<file path="src/rtl/filter_seq.sv">
// Frame sequencer: streams NUM_PIX source pixels through a fixed-latency colour filter and
// writes them back at matching addresses. Optional raw-pixel path: FILTER_SEQ_BYPASS_EN.
module filter_seq #(
    parameter int unsigned NUM_PIX  = 76800,
    parameter int unsigned ADDR_W   = 17,
    parameter int unsigned FILT_LAT = 4
) (
    input  logic              clk_i,
    input  logic              rst_ni,
    input  logic              start_i,
    input  logic              abort_i,
`ifdef FILTER_SEQ_BYPASS_EN
    input  logic              bypass_i,
`endif
    output logic              busy_o,
    output logic              done_o,
    output logic              aborted_o,
    output logic              rd_en_o,
    output logic [ADDR_W-1:0] rd_addr_o,
    input  logic [23:0]       rd_data_i,
    output logic [7:0]        f_r_in_o,
    output logic [7:0]        f_g_in_o,
    output logic [7:0]        f_b_in_o,
    input  logic [7:0]        f_r_out_i,
    input  logic [7:0]        f_g_out_i,
    input  logic [7:0]        f_b_out_i,
    output logic              wr_en_o,
    output logic [ADDR_W-1:0] wr_addr_o,
    output logic [23:0]       wr_data_o
);

    typedef enum logic [1:0] {StIdle, StRead, StDrain, StFin} state_e;

    localparam logic [ADDR_W-1:0] LastAddr = ADDR_W'(NUM_PIX - 1);

    state_e                       state_q, state_d;
    logic [ADDR_W-1:0]            rd_addr_q, rd_addr_d;
    logic                         abort_pend_q, abort_pend_d;
    logic                         aborted_q, aborted_d;
    logic                         rd_en;
    logic                         upstream_empty;
    logic [FILT_LAT:0]            vld_q;
    logic [FILT_LAT:0][ADDR_W-1:0] adr_q;

    // The last stage is writing this cycle, so the line is empty next cycle once
    // every earlier stage is clear.
    always_comb begin
        upstream_empty = 1'b1;
        for (int unsigned i = 0; i < FILT_LAT; i++) begin
            if (vld_q[i]) upstream_empty = 1'b0;
        end
    end

    always_comb begin
        state_d      = state_q;
        rd_addr_d    = rd_addr_q;
        abort_pend_d = abort_pend_q;
        aborted_d    = aborted_q;
        rd_en        = 1'b0;
        unique case (state_q)
            StIdle: begin
                if (start_i) begin
                    state_d      = StRead;
                    rd_addr_d    = '0;
                    abort_pend_d = 1'b0;
                    aborted_d    = 1'b0;
                end
            end
            StRead: begin
                if (abort_i) begin
                    state_d      = StDrain;
                    abort_pend_d = 1'b1;
                end else begin
                    rd_en = 1'b1;
                    if (rd_addr_q == LastAddr) state_d = StDrain;
                    else rd_addr_d = rd_addr_q + 1'b1;
                end
            end
            StDrain: begin
                if (upstream_empty) begin
                    state_d   = StFin;
                    aborted_d = abort_pend_q;
                end
            end
            StFin:   state_d = StIdle;
            default: state_d = StIdle;
        endcase
    end

    always_ff @(posedge clk_i or negedge rst_ni) begin
        if (!rst_ni) begin
            state_q      <= StIdle;
            rd_addr_q    <= '0;
            abort_pend_q <= 1'b0;
            aborted_q    <= 1'b0;
            vld_q        <= '0;
            adr_q        <= '0;
        end else begin
            state_q      <= state_d;
            rd_addr_q    <= rd_addr_d;
            abort_pend_q <= abort_pend_d;
            aborted_q    <= aborted_d;
            vld_q[0]     <= rd_en;
            adr_q[0]     <= rd_addr_q;
            for (int unsigned i = 1; i <= FILT_LAT; i++) begin
                vld_q[i] <= vld_q[i-1];
                adr_q[i] <= adr_q[i-1];
            end
        end
    end

`ifdef FILTER_SEQ_BYPASS_EN
    logic                     bypass_q;
    logic [FILT_LAT-1:0][23:0] raw_q;

    // Raw pixels trail the filter by the same latency so timing is mode-independent.
    always_ff @(posedge clk_i or negedge rst_ni) begin
        if (!rst_ni) begin
            bypass_q <= 1'b0;
            raw_q    <= '0;
        end else begin
            if (state_q == StIdle && start_i) bypass_q <= bypass_i;
            raw_q[0] <= rd_data_i;
            for (int unsigned i = 1; i < FILT_LAT; i++) begin
                raw_q[i] <= raw_q[i-1];
            end
        end
    end
`endif

    always_comb begin
        wr_data_o = '0;
        if (vld_q[FILT_LAT]) wr_data_o = {f_r_out_i, f_g_out_i, f_b_out_i};
`ifdef FILTER_SEQ_BYPASS_EN
        if (vld_q[FILT_LAT] && bypass_q) wr_data_o = raw_q[FILT_LAT-1];
`endif
    end

    assign busy_o    = (state_q == StRead) || (state_q == StDrain);
    assign done_o    = (state_q == StFin);
    assign aborted_o = aborted_q;
    assign rd_en_o   = rd_en;
    assign rd_addr_o = rd_addr_q;
    assign f_r_in_o  = rd_data_i[23:16];
    assign f_g_in_o  = rd_data_i[15:8];
    assign f_b_in_o  = rd_data_i[7:0];
    assign wr_en_o   = vld_q[FILT_LAT];
    assign wr_addr_o = adr_q[FILT_LAT];

endmodule

</file>
<file path="config.mk">
export PLATFORM = asap7
export DESIGN_NAME = filter_seq
export DESIGN_NICKNAME = d
export VERILOG_FILES = /design/src/rtl/filter_seq.sv
export SDC_FILE = /design/constraint.sdc
export NUM_CORES = 1
export LEC_CHECK = 0
export BUFFER_PORTS_ARGS = -buffer_cell BUFx4_ASAP7_75t_R
export CAP_MARGIN = 20
export CORE_MARGIN = 1
export CORE_UTILIZATION = 24
export CORNER = BC
export CTS_BUF_LIST = BUFx16f_ASAP7_75t_R
export DETAILED_ROUTE_END_ITERATION = 6
export HOLD_SLACK_MARGIN = 10.0
export SLEW_MARGIN = 5
export SYNTH_ARGS = -nofsm -noshare
export SYNTH_HDL_FRONTEND = slang
export SYNTH_SLANG_ARGS = --single-unit
export TNS_END_PERCENT = 50
</file>
<file path="constraint.sdc">
# times in ps, capacitances in fF
create_clock -name clk_i -period 270 [get_ports clk_i]
set_input_delay 0 -clock clk_i [delete_from_list [all_inputs] [get_ports clk_i]]
set_output_delay 0 -clock clk_i [all_outputs]
set_load 1 [all_outputs]
</file>
<file path="asap7_excerpts/config.mk">
# Some lines of asap7/config.mk
# The design's config.mk overrides what is set with ?=.
export DONT_USE_CELLS          = *x1p*_ASAP7* *xp*_ASAP7*
export DONT_USE_CELLS          += SDF* ICG*
export IO_PLACER_H             ?= M4
export IO_PLACER_V             ?= M5
export PLACE_DENSITY ?= 0.60
export MIN_ROUTING_LAYER       ?= M2
export MIN_CLK_ROUTING_LAYER   ?= M4
export MAX_ROUTING_LAYER       ?= M7
</file>
<file path="asap7_excerpts/tech.lef">
# Some lines of asap7/lef/asap7_tech_1x_201209.lef
LAYER M1
  TYPE ROUTING ;
  DIRECTION VERTICAL ;
  PITCH 0.036 ;
  WIDTH 0.018 ;
END M1
LAYER M2
  TYPE ROUTING ;
  DIRECTION HORIZONTAL ;
  WIDTH 0.018 ;
  PITCH 0.045 0.036 ;
END M2
LAYER M3
  TYPE ROUTING ;
  DIRECTION VERTICAL ;
  PITCH 0.036 ;
  WIDTH 0.018 ;
END M3
LAYER M4
  TYPE ROUTING ;
  DIRECTION HORIZONTAL ;
  PITCH 0.048 ;
  WIDTH 0.024 ;
END M4
LAYER M5
  TYPE ROUTING ;
  DIRECTION VERTICAL ;
  PITCH 0.048 ;
  WIDTH 0.024 ;
END M5
LAYER M6
  TYPE ROUTING ;
  DIRECTION HORIZONTAL ;
  PITCH 0.064 ;
  WIDTH 0.032 ;
END M6
LAYER M7
  TYPE ROUTING ;
  DIRECTION VERTICAL ;
  PITCH 0.064 ;
  WIDTH 0.032 ;
  TYPE ROUTING ;
  DIRECTION VERTICAL ;
END M7
# Some lines of asap7/lef/asap7sc7p5t_28_R_1x_220121a.lef
SITE asap7sc7p5t
  CLASS CORE ;
  SIZE 0.054 BY 0.270 ;
END asap7sc7p5t
</file>
<file path="asap7_excerpts/setRC.tcl">
# Some lines of asap7/setRC.tcl
# kohm/um and fF/um, for estimates until the routed wires are extracted.
set_layer_rc -layer M2 -resistance 4.62311E-02 -capacitance 1.84542E-01
set_layer_rc -layer M3 -resistance 3.63251E-02 -capacitance 1.53955E-01
set_layer_rc -layer M4 -resistance 2.03083E-02 -capacitance 1.89434E-01
set_layer_rc -layer M5 -resistance 1.93005E-02 -capacitance 1.71593E-01
set_layer_rc -layer M6 -resistance 1.18619E-02 -capacitance 1.76146E-01
set_layer_rc -layer M7 -resistance 1.25311E-02 -capacitance 1.47030E-01
set_wire_rc -signal -resistance 3.23151E-02 -capacitance 1.73323E-01
set_wire_rc -clock -resistance 5.13971E-02 -capacitance 1.44549E-01
</file>
<file path="asap7_excerpts/cells.lib">
/* An excerpt, not the whole library; the values are those that the flow read. It holds, for a
   selection of cell families, the type with the most instances after synthesis of the first run.
   Some cells of the worst setup path after layout of the first run are included. Delay tables are
   given for some arcs of that path, cut to the rows and columns near its slews and loads. The other
   tables are samples, cut to their first index points. All files have the units and conditions of
   the first. Other cells, attributes and tables are omitted. */
/* asap7/lib/NLDM/asap7sc7p5t_INVBUF_RVT_FF_nldm_220122.lib.gz */
library (asap7sc7p5t_INVBUF_RVT_FF_nldm_211120) {
  delay_model : table_lookup;
  capacitive_load_unit (1,ff);
  leakage_power_unit : "1pW";
  time_unit : "1ps";
  voltage_unit : "1V";
  input_threshold_pct_fall : 50;
  input_threshold_pct_rise : 50;
  nom_temperature : 0;
  nom_voltage : 0.77;
  output_threshold_pct_fall : 50;
  output_threshold_pct_rise : 50;
  slew_lower_threshold_pct_fall : 10;
  slew_lower_threshold_pct_rise : 10;
  slew_upper_threshold_pct_fall : 90;
  slew_upper_threshold_pct_rise : 90;
  operating_conditions (PVT_0P77V_0C) {
    process : 1;
    temperature : 0;
    voltage : 0.77;
  }
  cell (BUFx2_ASAP7_75t_R) {
    area : 0.0729;
    leakage_power () {
      value : 86.9786;
    }
    pin (Y) {
      direction : output;
      function : "A";
    }
    pin (A) {
      direction : input;
      capacitance : 0.577042;
      rise_capacitance : 0.577042;
      fall_capacitance : 0.576706;
    }
  }
  cell (INVx1_ASAP7_75t_R) {
    area : 0.04374;
    leakage_power () {
      value : 32.6162;
    }
    pin (Y) {
      direction : output;
      function : "!A";
    }
    pin (A) {
      direction : input;
      capacitance : 0.683716;
      rise_capacitance : 0.683678;
      fall_capacitance : 0.683716;
    }
  }
}
/* asap7/lib/NLDM/asap7sc7p5t_OA_RVT_FF_nldm_211120.lib.gz */
library (asap7sc7p5t_OA_RVT_FF_nldm_211120) {
  lu_table_template (delay_template_7x7_x1) {
    variable_1 : input_net_transition;
    variable_2 : total_output_net_capacitance;
  }
  cell (OA31x2_ASAP7_75t_R) {
    area : 0.2187;
    pin (Y) {
      direction : output;
      function : "(A1 * B1) + (A2 * B1) + (A3 * B1)";
      timing () {
        related_pin : "A1";
        timing_sense : positive_unate;
        timing_type : combinational;
        cell_fall (delay_template_7x7_x1) {
          index_1 ("10, 20, 40, 80");
          index_2 ("1.44, 2.88");
          values ( \
            "18.1706, 20.693", \
            "19.7821, 22.313", \
            "22.1453, 24.7553", \
            "25.3712, 28.1527" \
          );
        }
      }
      timing () {
        related_pin : "A2";
        timing_sense : positive_unate;
        timing_type : combinational;
        cell_rise (delay_template_7x7_x1) {
          index_1 ("80, 160");
          index_2 ("1.44, 2.88");
          values ( \
            "35.4879, 38.3288", \
            "44.9275, 48.0804" \
          );
        }
      }
    }
    pin (A1) {
      direction : input;
      capacitance : 0.976859;
      rise_capacitance : 0.958731;
      fall_capacitance : 0.976859;
    }
    pin (A2) {
      direction : input;
      capacitance : 0.981166;
      rise_capacitance : 0.965254;
      fall_capacitance : 0.981166;
    }
    pin (A3) {
      direction : input;
      capacitance : 1.15869;
      rise_capacitance : 1.15869;
      fall_capacitance : 1.1571;
    }
    pin (B1) {
      direction : input;
      capacitance : 0.556164;
      rise_capacitance : 0.556164;
      fall_capacitance : 0.54864;
    }
  }
  cell (OAI21x1_ASAP7_75t_R) {
    area : 0.11664;
    pin (Y) {
      direction : output;
      function : "(!A1 * !A2) + (!B)";
      timing () {
        related_pin : "A1";
        timing_sense : negative_unate;
        timing_type : combinational;
        cell_rise (delay_template_7x7_x1) {
          index_1 ("5, 10, 20");
          index_2 ("11.52, 23.04");
          values ( \
            "35.1885, 64.3767", \
            "36.7651, 65.9289", \
            "39.8842, 68.9281" \
          );
        }
      }
    }
    pin (A1) {
      direction : input;
      capacitance : 1.23921;
      rise_capacitance : 1.23921;
      fall_capacitance : 1.22492;
    }
    pin (A2) {
      direction : input;
      capacitance : 1.07892;
      rise_capacitance : 1.07761;
      fall_capacitance : 1.07892;
    }
    pin (B) {
      direction : input;
      capacitance : 1.37889;
      rise_capacitance : 1.37827;
      fall_capacitance : 1.37889;
    }
  }
}
/* asap7/lib/NLDM/asap7sc7p5t_SIMPLE_RVT_FF_nldm_211120.lib.gz */
library (asap7sc7p5t_SIMPLE_RVT_FF_nldm_250407) {
  lu_table_template (delay_template_7x7) {
    variable_1 : input_net_transition;
    variable_2 : total_output_net_capacitance;
  }
  cell (AND2x2_ASAP7_75t_R) {
    area : 0.08748;
    cell_leakage_power : 91.3895;
    leakage_power () {
      value : 91.3895;
    }
    pin (Y) {
      direction : output;
      function : "(A * B)";
    }
    pin (A) {
      direction : input;
      capacitance : 0.565527;
      rise_capacitance : 0.565527;
      fall_capacitance : 0.554236;
    }
    pin (B) {
      direction : input;
      capacitance : 0.577011;
      rise_capacitance : 0.576139;
      fall_capacitance : 0.577011;
    }
  }
  cell (OR5x2_ASAP7_75t_R) {
    area : 0.13122;
    pin (Y) {
      direction : output;
      function : "(A) + (B) + (C) + (D) + (E)";
      timing () {
        related_pin : "A";
        timing_sense : positive_unate;
        timing_type : combinational;
        cell_fall (delay_template_7x7) {
          index_1 ("10, 20, 40");
          index_2 ("1.44, 2.88, 5.76");
          values ( \
            "33.175, 36.7561, 42.4899", \
            "35.6004, 39.184, 44.9152", \
            "41.0325, 44.5861, 50.3027" \
          );
        }
      }
      timing () {
        related_pin : "E";
        timing_sense : positive_unate;
        timing_type : combinational;
        cell_fall (delay_template_7x7) {
          index_1 ("10, 20, 40");
          index_2 ("2.88, 5.76");
          values ( \
            "43.2119, 48.9314", \
            "44.6497, 50.3752", \
            "47.094, 52.8211" \
          );
        }
      }
    }
    pin (A) {
      direction : input;
      capacitance : 0.567263;
      rise_capacitance : 0.567263;
      fall_capacitance : 0.565762;
    }
    pin (B) {
      direction : input;
      capacitance : 0.522543;
      rise_capacitance : 0.511176;
      fall_capacitance : 0.522543;
    }
    pin (C) {
      direction : input;
      capacitance : 0.520554;
      rise_capacitance : 0.508496;
      fall_capacitance : 0.520554;
    }
    pin (D) {
      direction : input;
      capacitance : 0.52043;
      rise_capacitance : 0.507623;
      fall_capacitance : 0.52043;
    }
    pin (E) {
      direction : input;
      capacitance : 0.562403;
      rise_capacitance : 0.54886;
      fall_capacitance : 0.562403;
    }
  }
}
/* asap7/lib/NLDM/asap7sc7p5t_SEQ_RVT_FF_nldm_220123.lib */
library (asap7sc7p5t_SEQ_RVT_FF_nldm_220123) {
  lu_table_template (delay_template_7x7) {
    variable_1 : input_net_transition;
    variable_2 : total_output_net_capacitance;
  }
  power_lut_template (passive_power_template_7x1) {
    variable_1 : input_transition_time;
  }
  cell (DFFASRHQNx1_ASAP7_75t_R) {
    area : 0.37908;
    leakage_power () {
      value : 190.671;
    }
    pin (QN) {
      direction : output;
      function : "IQN";
      timing () {
        related_pin : "CLK";
        timing_sense : non_unate;
        timing_type : rising_edge;
        cell_fall (delay_template_7x7) {
          index_1 ("10, 20, 40");
          index_2 ("1.44, 2.88, 5.76");
          values ( \
            "41.9779, 48.2945, 57.9249", \
            "44.7739, 51.0991, 60.73", \
            "48.9207, 55.2367, 64.8754" \
          );
        }
      }
    }
    pin (CLK) {
      direction : input;
      capacitance : 0.503152;
      rise_capacitance : 0.503152;
      fall_capacitance : 0.502958;
      internal_power () {
        when : "(!D * !RESETN * !SETN * !QN)";
        rise_power (passive_power_template_7x1) {
          index_1 ("5, 10, 20");
          values ( \
            "0.3345, 0.32966, 0.324972" \
          );
        }
      }
    }
    pin (D) {
      direction : input;
      capacitance : 0.623429;
      rise_capacitance : 0.623429;
      fall_capacitance : 0.620511;
    }
    pin (RESETN) {
      direction : input;
      capacitance : 0.802909;
      rise_capacitance : 0.802909;
      fall_capacitance : 0.800303;
    }
    pin (SETN) {
      direction : input;
      capacitance : 1.16446;
      rise_capacitance : 1.16211;
      fall_capacitance : 1.16446;
    }
    ff (IQN,IQNN) {
      clear : "!SETN";
      clocked_on : "CLK";
      next_state : "!D";
      preset : "!RESETN";
    }
  }
}
</file>
# Word-level counts from Yosys, hierarchy flattened
# Index checks and enable logic that the tools add are counted.
# totals
reg_bits	111
latchBits	0
ram_bits	0
rom_bits	0
in_bits	52
out_inout_bits	87
elab_cells	50
memories	0
# op_classes
add_sub_neg	1
mul	0
div_mod_pow	0
order_cmp	0
eq_ne	10
n_shift	0
n_mux	21
n_bitwise	0
reduce_logical	8
# ops
cell	n
$mux W17	3
$pmux W17 S2	1
$mux W24	1
$add A17 B1 Y17 const B	1
$eq A17 B17 Y1 const B	1
$ne A2 B2 Y1 const B	5
$mux W1	9
$reduce_and A3 Y1	3
$mux W2	4
$pmux W2 S4	1
$eq A2 B2 Y1 const B	2
$pmux W1 S2	2
$reduce_and A4 Y1	1
$reduce_bool A2 Y1	2
$ne A3 B3 Y1 const B	1
$eq A2 B1 Y1 const B	1
$logic_not A2 Y1	1
$logic_or A1 B1 Y1	1

# Logic depth before layout (Yosys ltp)
# Gate-level depths: netlist of the first run.
# logic_depth
depth_word	6
mapped_depth	6
ltp_nobuf	5

# Worst setup path before layout of the first run
# No wires, ideal clock.
# synth_timing
path_kind	reg2reg
from	register rd_addr_q[0] (netlist: rd_addr_o[0])
to	register rd_addr_q[15] (netlist: rd_addr_o[15])
setup_ps	14.9
arrival_time_ps	228.6
required_time_ps	255.1
setup_slack_ps	26.5
path_stages_with_launch	7
n_path_buf	1
period_less_slack_ps	243.5
path_cell_list	DFFASRHQNx1 > OR5x2 > OR5x2 > OA31x2 > OAI21x1 > BUFx3 > AO221x1
# synth_via
elab_chain_cells	4
word_cells_on_any_way	7
classes_between	1 x add/sub; 2 x eq/ne; 3 x mux; 1 x reduce/logical
# synth_rtl
item	line	source
from (decl)	37	logic [ADDR_W-1:0] rd_addr_q, rd_addr_d;
from (signal assigned)	100	rd_addr_q <= rd_addr_d;
$add A17 B1 Y17	76	else rd_addr_d = rd_addr_q + 1'b1;
$mux W17	75	if (rd_addr_q == LastAddr) state_d = StDrain;
$mux W17	70	if (abort_i) begin
$pmux W17 S2	60	unique case (state_q)
# Parallel ways exist; a longest one is shown, timed or not. The select of a mux whose other input is x is not followed.
# A chain may end at the register's enable or synchronous reset.

# Final worst setup path of the first run
# layout_timing
from	register rd_addr_q[1] (netlist: rd_addr_o[1])
to	register rd_addr_q[13] (netlist: rd_addr_o[13])
# The elaborated chain is that of the path after synthesis.

# The excerpt's cells in the synthesized netlist of the first run
# synth_cell_usage
cell	n	area_um2
INVx1	116	5.074
DFFASRHQNx1	111	42.078
BUFx2	47	3.426
AND2x2	32	2.799
OAI21x1	5	0.583
OA31x2	2	0.437
OR5x2	2	0.262
types not in the excerpt (26)	82	8.894
total	397	63.554

# Cell delays on the worst setup path of the routed design of the first run
# With extracted wires. A load is pins plus wire; the timer also models wire resistance, so a delay can differ from the table's value at that load.
# layout_path_start
path_kind	reg2reg
launch_clk_at_ps	38.1
# layout_arcs
cell	pins	edges	input_wire_delay_ps	input_slew_ps	fanout	load_fF	arc_delay_ps
DFFASRHQNx1	CLK -> QN	rise -> fall	0.0	10.5	5	3.57	50.6
OR5x2	A -> Y	fall -> fall	0.4	31.1	2	1.86	39.6
OR5x2	E -> Y	fall -> fall	0.3	15.0	5	4.52	47.0
OA31x2	A1 -> Y	fall -> fall	0.4	23.5	3	2.76	22.4
OAI21x1	A1 -> Y	fall -> rise	0.2	13.3	17	13.03	40.5
OA31x2	A2 -> Y	rise -> rise	3.3	84.3	1	0.71	34.5
# layout_capture
arrival_time_ps	277.2
required_time_ps	294.3
setup_slack_ps	17.0

==> impl_metrics.toml, run 1 <==
[floorplanning]
start_util = 0.246
coreArea_sq_um = 258
fp-row-count = 59
io_pins = 139
die_w_um = 18.3
die_h_um = 18.3
dieArea_sq_um = 334

[grt]
overflow = 0
m3_usage = 0.0724
grt_pass1_vias = 3368
globalRoute.busiestLayer = "M2"
grt_max_degree = 112
grt_first_pass_wirelength_um = 1700
gr-usage-m4 = 0.0192
grt_util_m2 = 0.0822
track_usage = 0.0404

[pwr]
finalPower_w = 0.00142
ir_drop_mv = 6.50
power.density_nw_per_um2 = 17100
p_leak_nw = 36.3

[clock_network]
cts_tree = "built"
htreeDepth = 3
cts-buffers-inserted = 9
clock-sinks = 111
cts-resized-gates = 0
cts.path.max_buffers = 2
clk_latency_ps = 39
clkTransAtPathRegs_ps = 11
root_buffer = "BUFx16f"

[worst_setup_path]
cp-startpoint = "rd_addr_o[1]"
critPathLaunchType = "flip-flop"
critPathRequiredTime_ps = 294
worst_path_max_delay_cell = "DFFASRHQNx1"
path_buf_inv = 0
max_stage_delay_ps = 51
crit_chain = "OR5x2 > OR5x2 > OA31x2 > OAI21x1 > OA31x2"
rr_startpoint = "rd_addr_o[1]"
critPathKind = "reg2reg"
critical-path-top-delay-family = "compound AO/OA/AOI/OAI gates"
critPathMaxFanout = 17
cp.arrival_ps = 277
worstSetupEndpointType = "flip-flop"

[timing]
holdWs_ps = -1.59
setup_slack_ps = 17.0
hold_viol = 1
setup_tns_ps = 0
fin_skew_ps = 3.35
slew_headroom = 0.0690
fmax_ghz = 3.95
worstMarginPinSlew_ps = 298
setup_violations = 0
fin_crit_sh = 0.937
period_needed_ps = 253
drv_slew = 0
rsz0062_at_grt = "false"

[final_layout]
mostFrequentLayoutCell = "INVx1"
n_antenna_cell = 0
drive_gt1_frac = 0.336
syn_to_final_growth_pct = 30.6
fin_nets = 642
final_cell_mix = "INVx1 (116), DFFASRHQNx1 (111), TIEHIx1 (111)"

[yosys]
synth.area.top_cells = "DFFASRHQNx1 (66%), INVx1 (8.0%), BUFx2 (5.4%), AND2x2 (4.4%), AO221x1 (2.5%)"
syn_inst = 397
ys_types = 33
yosys.area.top_type = "DFFASRHQNx1"
syn_area_sq_um = 63.6
synth_area_per_cell_sq_um = 0.160
synth_top_area_frac = 0.662
ys_ff_latch = 111
yosys_warnings = 1
ys_seq_area_frac = 0.662

[placement]
pre_cts_ws_ps = 23.0
portBuffers = 90
gp_congestion = 0.521
dp_hpwl_um = 735

[status]
violations = "negative hold slack"
status = "finished with violations"

[routing]
drt-total-wl_um = 1090
drtIter0Drc = 138
m2_length_um = 373
wl_m4_um = 102
viasPerCell = 5.28
wl_m3_um = 516
dr.pass1.iters = 3
drc_errors = 0
detail-route-antenna-nets = 0
vias = 3764
wl_per_cell_um = 1.53

[hold_path]
hold_class = "in2async"

[job]
max-cap-violations = 0
area by class of cell:
cell class,count,area (sq um)
well taps,118,3.44
inverters,116,5.07
tie cells,111,4.86
clock inverters,7,0.569
repair buffers,123,11.6
fillers,1185,175
flip-flops and latches,111,42.1
multi-input cells,118,12.5
clock buffers,9,2.89
kinds of logic after synthesis:
family,count (synthesis),share of synthesized area
buffers and inverters,167,0.141
AOI/OAI and AO/OA,30,0.0649
other,1,0.000688
xor gates and xnor gates,1,0.00252
and+or+nand+nor,87,0.129
DFF,111,0.662
final timing paths:
| path | slack, ps | cells past startpoint | end |
|---|---|---|---|
| worst min-delay path | -2 | 2 | wr_addr_o[11] |
| max in group asynchronous | 182 | 2 | adr_q[64] |
| min in group clk_i | 11 | 1 | f_r_in_o[6] |
| worst max register to register | 17 | 5 | rd_addr_o[13] |
| worst max-delay path | 17 | 5 | rd_addr_o[13] |
| worst min register to register | 28 | 1 | adr_q[39] |
repair_timing:
item,in CTS,in global routing
setup buffers,0,0
hold buffers,30,0
endpoints found under the hold margin,48,0
synth_stat cells:
master and count:
AND5x1 2, NOR2x1 9, BUFx6f 1, AO221x1 11, AO21x1 3, OA31x2 2, INVx1 116, OAI21x1 5
AO32x1 2, AND4x2 6, OR5x2 2, TIEHIx1 1, OR3x1 5, AND3x1 13, NOR3x1 1, OR2x2 7
NAND2x1 1, OA211x2 2, XOR2x2 1, AND4x1 2, AND2x2 32, BUFx3 2, BUFx4f 1, OR4x1 3
AO211x2 1, OA21x2 2, OR3x4 2, DFFASRHQNx1 111, OR2x4 1, BUFx2 47, OR3x2 1, AO21x2 1
AO31x2 1
registers in the layout, indices dropped and copies added (netlist names):
| signal | cells |
|---|---|
| vld_q | 5 |
| abort_pend_q | 1 |
| rd_addr_o | 17 |
| adr_q | 68 |
| aborted_o | 1 |
| state_q | 2 |
| wr_addr_o | 17 |
per-layer routing:
layer / part of all wire / vias to the layer above
M1: - / 1419
M2: 0.34 / 1982
M3: 0.47 / 242
M4: 0.094 / 121
M5: 0.088 / 0
M6: 0 / 0
M7: 0 / -
through the flow:
stage / std cells / hold WS, ps / instance area, sq um / util
after detailed placement: 667 / 0.0207 / 77.4 / 0.300
after CTS: 713 / 11.0 / 83.0 / 0.322
after global routing: 713 / 11.1 / 83.0 / 0.322
final: 713 / -1.59 / 83.0 / 0.322
after global placement: 667 / 0.0207 / 77.4 / 0.300
after floorplan: 507 / -16.9 / 68.4 / -
where the power goes:
| part | switching [W] | total [W] | internal (W) |
|---|---|---|---|
| Clock | 0.000244 | 0.000561 | 0.000317 |
| Sequential | 0.0000393 | 0.000514 | 0.000474 |
| Combinational | 0.000170 | 0.000342 | 0.000172 |
(Power assumes the default switching activity.)
==> inputs of run 2 (changes only) <==
--- a/config.mk
+++ b/config.mk
@@ -10,7 +10,6 @@
 export CORE_MARGIN = 1
 export CORE_UTILIZATION = 24
 export CORNER = BC
-export CTS_BUF_LIST = BUFx16f_ASAP7_75t_R
 export DETAILED_ROUTE_END_ITERATION = 6
 export HOLD_SLACK_MARGIN = 10.0
 export SLEW_MARGIN = 5
==> run 2 against run 1 <==
Effect of this change: critical endpoint unchanged; global-route usage rose by 0.071 points; setup slack got worse by 1.2 ps; die area is the same; clock skew rose by 0.43 ps; via count grew 2.1%; critical path type unchanged; highest routed layer unchanged; sequential power down 1%; the run now ends clean; cell count increased by 0.98%.
==> impl_metrics.toml, run 2 (synthesized netlist as in run 1, its figures left out) <==
[timing]
worstMarginPinSlew_ps = 157
slew_headroom = 0.508
setup_violations = 0
drv_slew = 0
fin_skew_ps = 3.78
fmax_ghz = 3.93
rsz0062_at_grt = "false"
hold_viol = 0
holdWs_ps = 10.9
fin_crit_sh = 0.941
setup_tns_ps = 0
period_needed_ps = 254

[final_layout]
drive_gt1_frac = 0.344
multi_input_area_sq_um = 12.5
largest_reg_flops = 68
syn_to_final_growth_pct = 28.8
nFillCells = 1190
fin_area_sq_um = 81.9
fin_nets = 649
final_cell_mix = "INVx1 (116), DFFASRHQNx1 (111), TIEHIx1 (111)"
mostFrequentLayoutCell = "INVx1"
n_antenna_cell = 0
fin_cells = 720
max_flop_register = "adr_q"
regArea_sq_um = 42.1

[worst_setup_path]
worst_path_max_delay_cell = "DFFASRHQNx1"
critPathKind = "reg2reg"
cp-startpoint = "rd_addr_o[3]"
critPathRequiredTime_ps = 308
rr_endpoint = "rd_addr_o[13]"
reg2reg_slack_ps = 16
r2r_cells = 5
worstSetupEndpointType = "flip-flop"
critPathLaunchType = "flip-flop"
worstSetupEndpoint = "rd_addr_o[13]"
crit_chain = "OR5x2 > OR5x2 > OA31x2 > OAI21x1 > OA31x2"
rr_startpoint = "rd_addr_o[3]"
max_stage_delay_ps = 52
cp.arrival_ps = 292
critPathMaxFanout = 17

[placement]
dp_hpwl_um = 735
place_area_sq_um = 77.4
dp_cells = 667
gp_congestion = 0.521
portBuffers = 90

[routing]
drt-total-wl_um = 1120
wl_m4_um = 105
dr.pass1.iters = 4
viasPerCell = 5.34
detail-route-antenna-nets = 0
wl_per_cell_um = 1.55
drc_errors = 0
vias = 3844
wl_m3_um = 535
drtIter0Drc = 107
m2_length_um = 388

[clock_network]
cts_tree = "built"
cts.path.max_buffers = 2
cts-buffers-inserted = 9
clock-sinks = 111
htreeDepth = 3
cts-resized-gates = 0
root_buffer = "BUFx4"
clkTransAtPathRegs_ps = 23
clk_latency_ps = 50

[grt]
gr-usage-m4 = 0.0206
grt_max_degree = 50
globalRoute.busiestLayer = "M2"
overflow = 0
grt_util_m2 = 0.0856
m3_usage = 0.0751
grt_first_pass_wirelength_um = 1740
grt_pass1_vias = 3429
track_usage = 0.0411

[pwr]
p_leak_nw = 34.6
power.density_nw_per_um2 = 14600
finalPower_w = 0.00119
ir_drop_mv = 4.70

[status]
status = "finished clean"

[floorplanning]
die_h_um = 18.3
io_pins = 139
fp-row-count = 59
die_w_um = 18.3
start_util = 0.246
coreArea_sq_um = 258
dieArea_sq_um = 334

[hold_path]
hold_class = "in2out"
hold_depth = 1

[job]
max-cap-violations = 0
-- run 2: cell type report --
| class | instances | area share |
|---|---|---|
| Tap cell | 118 | 0.0420 |
| Tie cell | 111 | 0.0593 |
| Clock buffer | 11 | 0.0162 |
| Inverter | 116 | 0.0620 |
| Clock inverter | 5 | 0.00552 |
| Multi-Input combinational cell | 118 | 0.153 |
| Sequential cell | 111 | 0.514 |
| Timing Repair Buffer | 130 | 0.148 |
-- run 2: worst max-delay path, delay by kind of cell, from the launching register on --
kind / cells / cell delay (ps)
flip-flops: 1 / 52
AO/OA/AOI/OAI: 3 / 97
AND/OR/NAND/NOR: 2 / 89
-- run 2: layer usage --
| layer | vias to the layer above | share of wire |
|---|---|---|
| M4 | 114 | 0.094 |
| M7 | - | 0 |
| M2 | 2046 | 0.35 |
| M3 | 251 | 0.48 |
| M1 | 1433 | - |
| M6 | 0 | 0 |
| M5 | 0 | 0.078 |
-- run 2: power by group --
part	internal [W]	switching, W
combinational	0.000173	0.000171
clock	0.000135	0.000206
sequential	0.000469	0.0000390
-- run 2: worst min-delay path by stage --
| stage | start | to | slack (ps) |
|---|---|---|---|
| floorplan | rst_ni | abort_pend_q | -17 |
| global placement | rd_data_i[3] | f_b_in_o[3] | 0.02 |
| detailed placement | rd_data_i[3] | f_b_in_o[3] | 0.02 |
| CTS | rd_data_i[3] | f_b_in_o[3] | 11 |
| global route | rd_data_i[0] | f_b_in_o[0] | 11 |
| finish | rd_data_i[22] | f_r_in_o[6] | 11 |
-- run 2: stage by stage --
step | setup WS [ps] | utilization
4_1_cts | 17.8 | 0.317
5_1_grt | 8.21 | 0.317
3_5_place_dp | 23.0 | 0.300
6_report | 15.9 | 0.317
2_1_floorplan | 26.5 | -
3_3_place_gp | 23.3 | 0.300
-- run 2: what timing repair did --
| item | in CTS | in global routing |
|---|---|---|
| setup buffers | 0 | 0 |
| hold buffers | 37 | 0 |
| hold endpoints to repair | 140 | 0 |
==> inputs of run 3 (changes only) <==
--- a/config.mk
+++ b/config.mk
@@ -5,7 +5,7 @@
 export SDC_FILE = /design/constraint.sdc
 export NUM_CORES = 1
 export LEC_CHECK = 0
-export BUFFER_PORTS_ARGS = -buffer_cell BUFx4_ASAP7_75t_R
+export BUFFER_PORTS_ARGS = -buffer_cell BUFx2_ASAP7_75t_R
 export CAP_MARGIN = 20
 export CORE_MARGIN = 1
 export CORE_UTILIZATION = 24
==> run 3 against run 2 <==
Effect of this change: wire length decreased by 1.4%; first-iteration DRC count increased by 11%; via count is 0.55% lower; setup slack improved by 0.86 ps; clock power grew 11%; sequential share of layout area rose by 1.5 points; register-to-register slack hardly changed; global-route usage hardly changed; count of clock-buffer cells in the layout up 2; largest power group unchanged; highest routed layer unchanged.
==> impl_metrics.toml, run 3 (synthesized netlist as in run 1, its figures left out) <==
[status]
status = "finished clean"

[timing]
holdWs_ps = 10.9
fin_crit_sh = 0.938
period_needed_ps = 253
slew_headroom = 0.629
fin_skew_ps = 3.52
drv_slew = 0
setup_slack_ps = 16.7
rsz0062_at_grt = "false"
hold_viol = 0
worstMarginPinSlew_ps = 119
setup_tns_ps = 0
setup_violations = 0
fmax_ghz = 3.95

[floorplanning]
coreArea_sq_um = 258
start_util = 0.246
die_h_um = 18.3
dieArea_sq_um = 334
io_pins = 139
fp-row-count = 59
die_w_um = 18.3

[hold_path]
hold_depth = 1
holdPathEnd = "f_r_in_o[6]"
min-delay-start = "rd_data_i[22]"
hold_class = "in2out"

[pwr]
power.density_nw_per_um2 = 15000
p_leak_nw = 31.9
ir_drop_mv = 7.17

[clock_network]
clock-sinks = 111
root_buffer = "BUFx4"
clkTransAtPathRegs_ps = 23
htreeDepth = 3
clk_latency_ps = 50
cts_tree = "built"
hold_buffers = 35
cts-buffers-inserted = 9
cts-resized-gates = 0
postCtsSetupRepairBufs = 0
cts.path.max_buffers = 2

[routing]
drc_errors = 0
dr.pass1.iters = 3
vias = 3823
wl_per_cell_um = 1.53
viasPerCell = 5.31
detail-route-antenna-nets = 0
drtIter0Drc = 119
drt-total-wl_um = 1100

[grt]
grt_max_degree = 48
overflow = 0
grt_pass1_vias = 3584
grt_first_pass_wirelength_um = 1760
track_usage = 0.0411

[final_layout]
max_flop_register = "adr_q"
largest_reg_flops = 68
final_cell_mix = "BUFx2 (125), INVx1 (116), DFFASRHQNx1 (111), TIEHIx1 (111), AND2x2 (32)"
fin_nets = 649
fin_cells = 720
drive_gt1_frac = 0.344
n_antenna_cell = 0
syn_to_final_growth_pct = 25.2
mostFrequentLayoutCell = "BUFx2"
post-route-util = 0.308

[worst_setup_path]
r2r_cells = 5
critPathLaunchType = "flip-flop"
max_stage_delay_ps = 54
reg2reg_slack_ps = 17
rr_endpoint = "rd_addr_o[13]"
critPathKind = "reg2reg"
rr_startpoint = "rd_addr_o[1]"
cp.arrival_ps = 291
crit_chain = "OR5x2 > OR5x2 > OA31x2 > OAI21x1 > OA31x2"
worstSetupEndpointType = "flip-flop"
worst_path_max_delay_cell = "DFFASRHQNx1"
critPathRequiredTime_ps = 307
critPathMaxFanout = 17

[placement]
gp_congestion = 0.515
portBuffers = 90
dp_hpwl_um = 753
dp_cells = 669
pre_cts_ws_ps = 21.3

[job]
max-cap-violations = 0
[run 3: changes by cell type in the layout (fill, tap and decap cells not counted), sizes merged]
cell	delta
BUF	+2
INV	-2
[run 3: how the worst max path moves through the flow]
stage	depth (start not counted)	endpoint	start
finish	5	rd_addr_o[13]	rd_addr_o[1]
global route	5	rd_addr_o[13]	rd_addr_o[2]
CTS	5	rd_addr_o[13]	rd_addr_o[1]
detailed placement	5	rd_addr_o[13]	rd_addr_o[3]
global placement	5	rd_addr_o[13]	rd_addr_o[3]
floorplan	6	rd_addr_o[15]	rd_addr_o[0]
[run 3: through the flow]
step                power (W)  area [sq um]
global route          0.00125          79.6
CTS                   0.00121          79.6
global placement     0.000817          75.0
finish                0.00120          79.6
floorplan            0.000741          68.4
detailed placement   0.000821          75.0
[run 3: layout make-up]
cell class | instances | area (sq um)
well taps | 118 | 3.44
fillers | 1231 | 178
tie cells | 111 | 4.86
repair buffers | 130 | 9.61
clock buffers | 13 | 1.79
multi-input cells | 118 | 12.5
clock inverters | 3 | 0.248
flip-flops and latches | 111 | 42.1
inverters | 116 | 5.07
[run 3: worst max-delay path, delay by kind of cell, from the launching register on]
kind | cells | cell delay (ps)
compound gates | 3 | 97
flops | 1 | 54
simple gates | 2 | 86
[run 3: per-layer routing]
layer  track usage  share of wire  wire (um)  up-vias
M7               0              0          0        -
M6               0              0          0        0
M5          0.0267          0.087         96        0
M4          0.0173          0.085         94      122
M3          0.0776           0.49        535      258
M2          0.0822           0.34        374     2010
M1               -              -          -     1433
[run 3: where the power goes]
group          switching (W)  internal [W]
combinational       0.000172      0.000140
clock               0.000199      0.000179
sequential         0.0000384      0.000469
